File: config.mk
export PLATFORM = asap7
export DESIGN_NAME = axi_write_slave_flat
export DESIGN_NICKNAME = d
export VERILOG_FILES = /design/src/rtl/axi_write_slave_if.sv /design/src/rtl/axi_write_slave.sv /design/src/flat_wrapper.sv
export SDC_FILE = /design/constraint.sdc
export NUM_CORES = 2
export LEC_CHECK = 0
export BUFFER_PORTS_ARGS = -buffer_cell BUFx2_ASAP7_75t_R
export CORE_ASPECT_RATIO = 0.7
export CORE_MARGIN = 2
export CORE_UTILIZATION = 30
export CORNER = BC
export CTS_CLUSTER_SIZE = 12
export DETAILED_ROUTE_END_ITERATION = 16
export PLACE_DENSITY = 0.45
export REMOVE_ABC_BUFFERS = 1
export SLEW_MARGIN = 20
export SYNTH_ARGS = -nofsm -noshare
export SYNTH_HDL_FRONTEND = slang
export SYNTH_SLANG_ARGS = --single-unit
File: constraint.sdc
# times in ps, capacitances in fF
create_clock -name ACLK -period 570 [get_ports ACLK]
set_clock_uncertainty 15 [all_clocks]
set_input_delay 0 -clock ACLK [delete_from_list [all_inputs] [get_ports ACLK]]
set_output_delay 0 -clock ACLK [all_outputs]
set_load 0.5 [all_outputs]
File: src/rtl/axi_write_slave_if.sv
// AXI3 write-channel bundle (AW, W, B) shared by the write master and the write slave.
interface axi_write_slave_if #(
    parameter int unsigned buswidth = 32
);
    logic [3:0]            AWID;
    logic [31:0]           AWADDR;
    logic [3:0]            AWLEN;
    logic [2:0]            AWSIZE;
    logic [1:0]            AWBURST;
    logic [1:0]            AWLOCK;
    logic [3:0]            AWCACHE;
    logic [2:0]            AWPROT;
    logic                  AWVALID;
    logic                  AWREADY;
    logic [3:0]            WID;
    logic [buswidth-1:0]   WDATA;
    logic [buswidth/8-1:0] WSTRB;
    logic                  WLAST;
    logic                  WVALID;
    logic                  WREADY;
    logic [3:0]            BID;
    logic [1:0]            BRESP;
    logic                  BVALID;
    logic                  BREADY;

    modport master (
        output AWID, AWADDR, AWLEN, AWSIZE, AWBURST, AWLOCK, AWCACHE, AWPROT, AWVALID,
        output WID, WDATA, WSTRB, WLAST, WVALID,
        output BREADY,
        input  AWREADY, WREADY, BID, BRESP, BVALID
    );

    modport slave (
        input  AWID, AWADDR, AWLEN, AWSIZE, AWBURST, AWLOCK, AWCACHE, AWPROT, AWVALID,
        input  WID, WDATA, WSTRB, WLAST, WVALID,
        input  BREADY,
        output AWREADY, WREADY, BID, BRESP, BVALID
    );
endinterface

File: src/rtl/axi_write_slave.sv
// AXI3 write slave: one burst at a time into a byte-strobed word memory, one B response per
// burst, plus a combinational debug read port.
module axi_write_slave #(
    parameter int unsigned buswidth = 32,
    parameter int unsigned memdepth = 64
) (
    input  logic                        ACLK,
    input  logic                        ARESETn,
    axi_write_slave_if.slave            bus,
    input  logic [$clog2(memdepth)-1:0] rd_addr,
    output logic [buswidth-1:0]         rd_data
);
    localparam int unsigned lanes    = buswidth / 8;
    localparam int unsigned lanebits = $clog2(lanes);
    localparam int unsigned aw       = $clog2(memdepth);

    typedef enum logic [1:0] {IDLE, DATA, RESP} state_t;

    state_t              state, next_state;
    logic [3:0]          id_q, len_q, count_q;
    logic [31:0]         addr_q;
    logic [2:0]          size_q;
    logic [1:0]          burst_q;
    logic                err_q, drop_q;
    logic                awready_q, wready_q, bvalid_q;
    logic [buswidth-1:0] mem [memdepth];

    logic        aw_hs, w_hs, b_hs, last_beat, aw_bad, in_range;
    logic [31:0] step, bound, word_idx, next_addr;

    assign aw_hs     = bus.AWVALID && awready_q;
    assign w_hs      = bus.WVALID && wready_q;
    assign b_hs      = bvalid_q && bus.BREADY;
    assign last_beat = (count_q == len_q);
    assign step      = 32'd1 << size_q;
    assign bound     = ({28'd0, len_q} + 32'd1) << size_q;
    assign word_idx  = addr_q >> lanebits;
    assign in_range  = (word_idx < memdepth);

    assign bus.AWREADY = awready_q;
    assign bus.WREADY  = wready_q;
    assign bus.BVALID  = bvalid_q;
    assign bus.BID     = id_q;
    assign bus.BRESP   = {err_q, 1'b0};
    assign rd_data     = mem[rd_addr];

    // Burst-level errors that make the whole burst a no-op on memory.
    always_comb begin
        aw_bad = 1'b0;
        if (bus.AWBURST == 2'b11)
            aw_bad = 1'b1;
        if ({29'd0, bus.AWSIZE} > lanebits)
            aw_bad = 1'b1;
        if (bus.AWBURST == 2'b10 && !(bus.AWLEN inside {4'd1, 4'd3, 4'd7, 4'd15}))
            aw_bad = 1'b1;
    end

    always_comb begin
        next_addr = addr_q;
        unique case (burst_q)
            2'b01:   next_addr = addr_q + step;
            2'b10:   next_addr = (addr_q & ~(bound - 32'd1)) | ((addr_q + step) & (bound - 32'd1));
            default: next_addr = addr_q;
        endcase
    end

    always_comb begin
        next_state = state;
        unique case (state)
            IDLE:    if (aw_hs) next_state = DATA;
            DATA:    if (w_hs && last_beat) next_state = RESP;
            RESP:    if (b_hs) next_state = IDLE;
            default: next_state = IDLE;
        endcase
    end

    // Handshake outputs are registered copies of the state being entered.
    always_ff @(posedge ACLK or negedge ARESETn) begin
        if (!ARESETn) begin
            state     <= IDLE;
            awready_q <= 1'b0;
            wready_q  <= 1'b0;
            bvalid_q  <= 1'b0;
        end else begin
            state     <= next_state;
            awready_q <= (next_state == IDLE);
            wready_q  <= (next_state == DATA);
            bvalid_q  <= (next_state == RESP);
        end
    end

    always_ff @(posedge ACLK or negedge ARESETn) begin
        if (!ARESETn) begin
            id_q    <= '0;
            addr_q  <= '0;
            len_q   <= '0;
            size_q  <= '0;
            burst_q <= '0;
            count_q <= '0;
            err_q   <= 1'b0;
            drop_q  <= 1'b0;
        end else if (aw_hs) begin
            id_q    <= bus.AWID;
            addr_q  <= bus.AWADDR;
            len_q   <= bus.AWLEN;
            size_q  <= bus.AWSIZE;
            burst_q <= bus.AWBURST;
            count_q <= '0;
            err_q   <= aw_bad;
            drop_q  <= aw_bad;
        end else if (w_hs) begin
            addr_q  <= next_addr;
            count_q <= count_q + 4'd1;
            if (!in_range || bus.WID != id_q || bus.WLAST != last_beat)
                err_q <= 1'b1;
        end
    end

    always_ff @(posedge ACLK or negedge ARESETn) begin
        if (!ARESETn) begin
            for (int unsigned i = 0; i < memdepth; i++)
                mem[i] <= '0;
        end else if (w_hs && !drop_q && in_range) begin
            for (int unsigned b = 0; b < lanes; b++)
                if (bus.WSTRB[b])
                    mem[word_idx[aw-1:0]][8*b +: 8] <= bus.WDATA[8*b +: 8];
        end
    end
endmodule
File: src/flat_wrapper.sv
// flat-port wrapper written by rule: the top's interface ports become plain ports
module axi_write_slave_flat 
#(
    parameter int unsigned buswidth = 32,
    parameter int unsigned memdepth = 64
)
  (ACLK, ARESETn, rd_addr, rd_data, bus_AWID, bus_AWADDR, bus_AWLEN, bus_AWSIZE, bus_AWBURST, bus_AWLOCK, bus_AWCACHE, bus_AWPROT, bus_AWVALID, bus_WID, bus_WDATA, bus_WSTRB, bus_WLAST, bus_WVALID, bus_BREADY, bus_AWREADY, bus_WREADY, bus_BID, bus_BRESP, bus_BVALID);
  axi_write_slave_if #(.buswidth(buswidth)) bus_i ();
  input  logic ACLK;
  input  logic ARESETn;
  input  logic [$clog2(memdepth)-1:0] rd_addr;
  output logic [buswidth-1:0] rd_data;
  input wire logic [$bits(bus_i.AWID)-1:0] bus_AWID;
  input wire logic [$bits(bus_i.AWADDR)-1:0] bus_AWADDR;
  input wire logic [$bits(bus_i.AWLEN)-1:0] bus_AWLEN;
  input wire logic [$bits(bus_i.AWSIZE)-1:0] bus_AWSIZE;
  input wire logic [$bits(bus_i.AWBURST)-1:0] bus_AWBURST;
  input wire logic [$bits(bus_i.AWLOCK)-1:0] bus_AWLOCK;
  input wire logic [$bits(bus_i.AWCACHE)-1:0] bus_AWCACHE;
  input wire logic [$bits(bus_i.AWPROT)-1:0] bus_AWPROT;
  input wire logic [$bits(bus_i.AWVALID)-1:0] bus_AWVALID;
  input wire logic [$bits(bus_i.WID)-1:0] bus_WID;
  input wire logic [$bits(bus_i.WDATA)-1:0] bus_WDATA;
  input wire logic [$bits(bus_i.WSTRB)-1:0] bus_WSTRB;
  input wire logic [$bits(bus_i.WLAST)-1:0] bus_WLAST;
  input wire logic [$bits(bus_i.WVALID)-1:0] bus_WVALID;
  input wire logic [$bits(bus_i.BREADY)-1:0] bus_BREADY;
  output wire logic [$bits(bus_i.AWREADY)-1:0] bus_AWREADY;
  output wire logic [$bits(bus_i.WREADY)-1:0] bus_WREADY;
  output wire logic [$bits(bus_i.BID)-1:0] bus_BID;
  output wire logic [$bits(bus_i.BRESP)-1:0] bus_BRESP;
  output wire logic [$bits(bus_i.BVALID)-1:0] bus_BVALID;
  assign bus_i.AWID = bus_AWID;
  assign bus_i.AWADDR = bus_AWADDR;
  assign bus_i.AWLEN = bus_AWLEN;
  assign bus_i.AWSIZE = bus_AWSIZE;
  assign bus_i.AWBURST = bus_AWBURST;
  assign bus_i.AWLOCK = bus_AWLOCK;
  assign bus_i.AWCACHE = bus_AWCACHE;
  assign bus_i.AWPROT = bus_AWPROT;
  assign bus_i.AWVALID = bus_AWVALID;
  assign bus_i.WID = bus_WID;
  assign bus_i.WDATA = bus_WDATA;
  assign bus_i.WSTRB = bus_WSTRB;
  assign bus_i.WLAST = bus_WLAST;
  assign bus_i.WVALID = bus_WVALID;
  assign bus_i.BREADY = bus_BREADY;
  assign bus_AWREADY = bus_i.AWREADY;
  assign bus_WREADY = bus_i.WREADY;
  assign bus_BID = bus_i.BID;
  assign bus_BRESP = bus_i.BRESP;
  assign bus_BVALID = bus_i.BVALID;
  axi_write_slave #(.buswidth(buswidth), .memdepth(memdepth)) u_core (.ACLK(ACLK), .ARESETn(ARESETn), .bus(bus_i), .rd_addr(rd_addr), .rd_data(rd_data));
endmodule
# == Word level (Yosys, flattened, before mapping) ==
# Index checks and enable logic that the tools add are counted.
# totals
mem_bits_rw,0
mem_bits_ro,0
memories,0
inputBits,106
latchBits,0
register_bits,2104
word_cells,166
# classes
n_eq_ne,15
n_div,0
shift,2
n_mul,0
reduce_logical,21
mux,37
n_bitwise,6
n_addsub,4
magnitude_cmp,5
# op_table
op,count
2-to-1 mux 2048 bit,7
bitwise mux 2048 bit,4
demux 32 bit (select 6 bit),4
binary-select mux 32 bit (select 6 bit),1
2-to-1 mux 32 bit,5
bitwise AND 32 bit,2
case mux 32 bit (2 select lines),1
adder 32 bit,1
NOT 32 bit,1
OR 32 bit,1
left shift 1 x 3 -> 32 bit (first input constant),1
left shift 32 x 3 -> 32 bit,1
subtractor 32 x 1 -> 32 bit (second input constant),1
< comparator 30 x 7 -> 1 bit (second input constant),1
2-to-1 mux 24 bit,1
2-to-1 mux 16 bit,1
>= comparator 7 bit (second input constant),2
NOT 6 -> 7 bit,2
equality test 2 bit (second input constant),5
logical AND 1 bit,8
2-to-1 mux 4 bit,2
2-to-1 mux 8 bit,1
< comparator 7 x 1 -> 1 bit (second input constant),1
equality test 2 x 1 -> 1 bit (second input constant),3
other kinds (20),33

# == Longest topological paths before layout ==
# logic_depth
ltp_word,16
mapped_depth,13
depth_no_buf,9

# == Worst setup path before layout ==
# Ideal clock, no wire load.
# synth_path
path_kind,reg2reg
from,register u_core.size_q[0]
to,register u_core.addr_q[19]
t_required_ps,540.3
setup_time_ps,14.7
n_path_buf,1
stages_incl_launch_ff,11
synth_period_minus_slack_ps,312.3
arrival_ps,282.6
setup_slack_ps,257.7
path_cell_list,DFFASRHQNx1 > BUFx4f > AO21x1 > AO21x1 > OA221x2 > AO21x1 > AO211x2 > OR4x1 > OR4x1 > XOR2x2 > AO21x1
# synth_between
elab_chain_cells,8
# synth_lines
item,line_no,text
start: declaration,axi_write_slave.sv:22,logic [2:0] size_q;
start signal: assignment,axi_write_slave.sv:106,size_q <= bus.AWSIZE;
left shift 32 x 3 -> 32 bit,axi_write_slave.sv:36,"assign bound = ({28'd0, len_q} + 32'd1) << size_q;"
subtractor 32 x 1 -> 32 bit,axi_write_slave.sv:62,2'b10: next_addr = (addr_q & ~(bound - 32'd1)) | ((addr_q + step) & (bound - 32'd1));
NOT 32 bit,axi_write_slave.sv:62,
bitwise AND 32 bit,axi_write_slave.sv:62,
OR 32 bit,axi_write_slave.sv:62,
case mux 32 bit (2 select lines) *,axi_write_slave.sv:60,unique case (burst_q)
2-to-1 mux 32 bit *,axi_write_slave.sv:111,end else if (w_hs) begin
2-to-1 mux 32 bit *,axi_write_slave.sv:102,end else if (aw_hs) begin
end signal: assignment,axi_write_slave.sv:104,addr_q <= bus.AWADDR;
end signal: assignment,axi_write_slave.sv:112,addr_q <= next_addr;
end: declaration,axi_write_slave.sv:21,logic [31:0] addr_q;
# Every way passes the cells marked *; elsewhere a longest branch is shown, timed or not. The select of a mux whose other input is x is not followed.
# A chain may end at the register's enable or synchronous reset.

# == Final worst setup path ==
# layout_path
from,register u_core.addr_q[8]
to,register u_core.mem[1635] (netlist name)
# layout_between
elab_chain_cells,2
# layout_lines
item,line_no,text
< comparator 30 x 7 -> 1 bit,axi_write_slave.sv:38,assign in_range = (word_idx < memdepth);
logical AND 1 bit,axi_write_slave.sv:123,end else if (w_hs && !drop_q && in_range) begin
end signal: indexed assignment,axi_write_slave.sv:126,mem[word_idx[aw-1:0]][8*b +: 8] <= bus.WDATA[8*b +: 8];
end: declaration,axi_write_slave.sv:26,logic [buswidth-1:0] mem [memdepth];
# Every way passes these cells.

==> impl_metrics.tcl <==
set metrics [dict create \
    crit_path_max_incr_delay_ps 91 \
    status "finished clean" \
    postSynthCellCount 11800 \
    chipHeight_um 67.3 \
    final_nets 14400 \
    p_int_mw 10.7 \
    fp.dieArea_um2 6350 \
    grt_overflow 0 \
    vias_per_cell 8.04 \
    rsz0062_at_grt "false" \
    yosys.area.top_type "DFFASRHQNx1" \
    power_frac_comb_pct 17.6 \
    vias 121000 \
    crit_type "reg2reg" \
    multiInputGateArea_um2 742 \
    setup-tns-final_ps 0 \
    min_from "bus_WDATA[9]" \
    swShare_pct 26.9 \
    cp_slowest_cell "BUFx2" \
    seqCellArea_um2 797 \
    tightest_slew_ps 287 \
    cts_buffer_depth 4 \
    path_max_fanout 63 \
    seq_power_share_pct 34.3 \
    timing.final.crit_share_pct 91.9 \
    drc 0 \
    final-hold-violation-count 0 \
    synth_area_leaders "DFFASRHQNx1 (46%), AO21x1 (15%), NOR2x1 (11%)" \
    netlist_area_um2 1720 \
    fmax_mhz 1910 \
    dp_hpwl_um 28700 \
    first_pass_iters 5 \
    switchingPower_mw 3.93 \
    grt_pass1_wl_um 69600 \
    core-area_um2 5680 \
    htreeDepth 4 \
    synth_top_area_share_pct 46.4 \
    cts_sinks 2102 \
    yosysWarnings 1 \
    ys_ff_latch 2102 \
    grt_pass1_vias 102000 \
    r2r-start "u_core.addr_q[8]$_DFFE_PN0P_" \
    die_w_um 94.4 \
    antenna_cells 0 \
    cp_data_required_time_ps 660 \
    final_util_pct 33.0 \
    ir_worst_vdd_mv 4.36 \
    ys.flop_type "DFFASRHQNx1" \
    io-pin-count 147 \
    min_period_ps 524 \
    crit_chain "AND4x1 -> AND5x1 -> AND3x1 -> AND3x2 -> AND2x6 -> BUFx2 -> AND3x1 -> NOR2x1 -> AO21x1 -> BUFx2" \
    routedWlPerCell_um 3.26 \
    p_total_mw 14.6 \
    cp.buffers_inverters 2 \
    slew_headroom_pct 10.2 \
    worstPathArrival_ps 614 \
    end_kind "flip-flop" \
    area_growth_pct 9.38 \
    portBuffers 136 \
    rows 233 \
    syn_avg_cell_area_um2 0.145 \
    hold_class "in2reg" \
    cp-startpoint "u_core.addr_q[8]$_DFFE_PN0P_" \
    grt_max_degree 104 \
    drt_iter0_markers 3039 \
    grt_use_total_pct 8.93 \
    ff2ff_setup_slack_ps 46 \
    numCtsBuffers 197 \
    setup_violations 0 \
    final_max_slew_viol_count 0 \
    crit_family "simple AND/OR/NAND/NOR gates" \
    fillers 26800 \
    pwr-share-clk_pct 48.0 \
    drv_cap 0 \
    yosysSeqAreaShare_pct 46.4 \
    drive_gt1_share_pct 25.1 \
    async_reset_ff_share_pct 100 \
    whs_ps 6.50 \
    pwr_density_cell_nw_per_um2 7800 \
    ant_nets 0 \
    start_util_pct 30.2 \
    cts_tree "done" \
    clkLatencyLatePin_ps 116 \
    start_kind "flip-flop" \
    gp_congestion 0.551 \
    wl_um 49300 \
    cts-root-buf "BUFx24" \
    p_leak_nw 1110 \
    path_clk_slew_ps 12 \
    synth_cell_types 42 \
]
path summary, 6_finish.rpt:
check / endpoint / depth (start not counted)
setup / recovery: u_core.mem[1635]$_DFFE_PN0P_ / 10
hold / removal: u_core.mem[1641]$_DFFE_PN0P_ / 10
max in group asynchronous: u_core.size_q[2]$_DFFE_PN0P_ / 18
hold reg to reg: u_core.mem[188]$_DFFE_PN0P_ / 2
min in group asynchronous: u_core.mem[1649]$_DFFE_PN0P_ / 15
setup reg to reg: u_core.mem[1635]$_DFFE_PN0P_ / 10
synth_stat cells (all sizes together), types with 2 or more instances:
| cell | n |
|---|---|
| AO21 | 3425 |
| DFFASRHQN | 2102 |
| NOR2 | 2089 |
| BUF | 1295 |
| AND2 | 768 |
| OA211 | 455 |
| AND3 | 431 |
| INV | 325 |
| NAND2 | 308 |
| OR3 | 219 |
| OR2 | 103 |
| OAI21 | 71 |
| OA21 | 68 |
| XNOR2 | 33 |
| AOI21 | 32 |
| OR4 | 21 |
| XOR2 | 17 |
| AND4 | 16 |
| AO221 | 13 |
| AO32 | 10 |
| AND5 | 7 |
| AOI211 | 6 |
| NAND3 | 3 |
| NOR3 | 3 |
| OA22 | 3 |
| OR5 | 3 |
| AO211 | 2 |
kinds of logic (layout without fill, tap and decap cells):
kind of cell / Yosys count / count (layout) / share of synthesized area [%]
AO/OA/AOI/OAI: 4090 / 4090 / 22.4
AND/OR/NAND/NOR: 3971 / 3971 / 20.3
flip-flops: 2102 / 2102 / 46.4
buffers and inverters: 1620 / 1968 / 10.3
XOR/XNOR: 50 / 50 / 0.467
other: 2 / 2103 / 0.00510
worst min-delay path, cell delays in order:
cell	delay, ps
BUFx2	10
BUFx2	12
BUFx2	12
BUFx2	12
BUFx2	12
BUFx2	12
BUFx2	12
BUFx3	11
BUFx2	26
AO21x1	25
cell type report:
cell class / count / share of cell area (%)
Timing Repair Buffer: 1437 / 6.29
Sequential cell: 2102 / 42.5
Clock inverter: 3 / 0.0497
Tie cell: 2103 / 4.90
Tap cell: 818 / 1.27
Multi-Input combinational cell: 8111 / 39.5
Clock buffer: 203 / 4.73
Inverter: 325 / 0.766
sequential cells by signal, indices dropped and copies added (netlist names), 2 cells and up:
register / flops
u_core.count_q: 4
u_core.mem: 2048
u_core.bus.BID: 4
u_core.addr_q: 32
u_core.size_q: 3
u_core.burst_q: 2
u_core.len_q: 4
metrics by stage:
step / area (um^2) / setup WS [ps] / instances
6_report: 1880 / 46.4 / 15100
5_1_grt: 1880 / 32.4 / 15100
4_1_cts: 1870 / 51.4 / 15100
3_5_place_dp: 1710 / 140 / 13900
3_3_place_gp: 1710 / 132 / 13900
2_1_floorplan: 1640 / -1205 / 12600
placed cells by master (no fill, tap or decap), drive strengths merged, types with 2 or more instances in the layout:
| cell type | n |
|---|---|
| NOR2 | 2089 |
| XOR2 | 17 |
| AND3 | 431 |
| AND5 | 7 |
| OA22 | 3 |
| OA21 | 68 |
| XNOR2 | 33 |
| AOI21 | 32 |
| BUF | 1640 |
| OR5 | 3 |
| AOI211 | 6 |
| AO32 | 10 |
| OR4 | 21 |
| OAI21 | 71 |
| AND2 | 768 |
| OR2 | 103 |
| AO211 | 2 |
| AO21 | 3425 |
| CKINVDC | 2 |
| NAND3 | 3 |
| AND4 | 16 |
| NOR3 | 3 |
| TIEHI | 2102 |
| OR3 | 219 |
| INV | 326 |
| OA211 | 455 |
| AO221 | 13 |
| DFFASRHQN | 2102 |
| NAND2 | 308 |
layer usage:
| metal | global-route usage, % | wire length [um] | vias to the layer above |
|---|---|---|---|
| M6 | 0 | 1 | 0 |
| M7 | 0 | 0 | - |
| M3 | 16.2 | 21500 | 6061 |
| M5 | 0.882 | 684 | 4 |
| M2 | 24.8 | 23000 | 72700 |
| M1 | - | - | 42000 |
| M4 | 2.02 | 4090 | 517 |
power by group through the flow:
stage | Combinational [mW] | Clock (mW) | Sequential [mW]
floorplan | 1.30 | 0 | 5.12
global placement | 2.13 | 0 | 5.12
detailed placement | 2.12 | 0 | 5.12
CTS | 2.54 | 7.10 | 5.02
global route | 2.70 | 7.30 | 5.03
finish | 2.58 | 7.03 | 5.03
what timing repair did:
| action | in CTS | in global routing |
|---|---|---|
| hold endpoints to repair | 4204 | 122 |
| hold buffers | 1005 | 8 |
| setup buffers | 0 | 0 |
No activity file was read; power rests on OpenSTA's default activity.
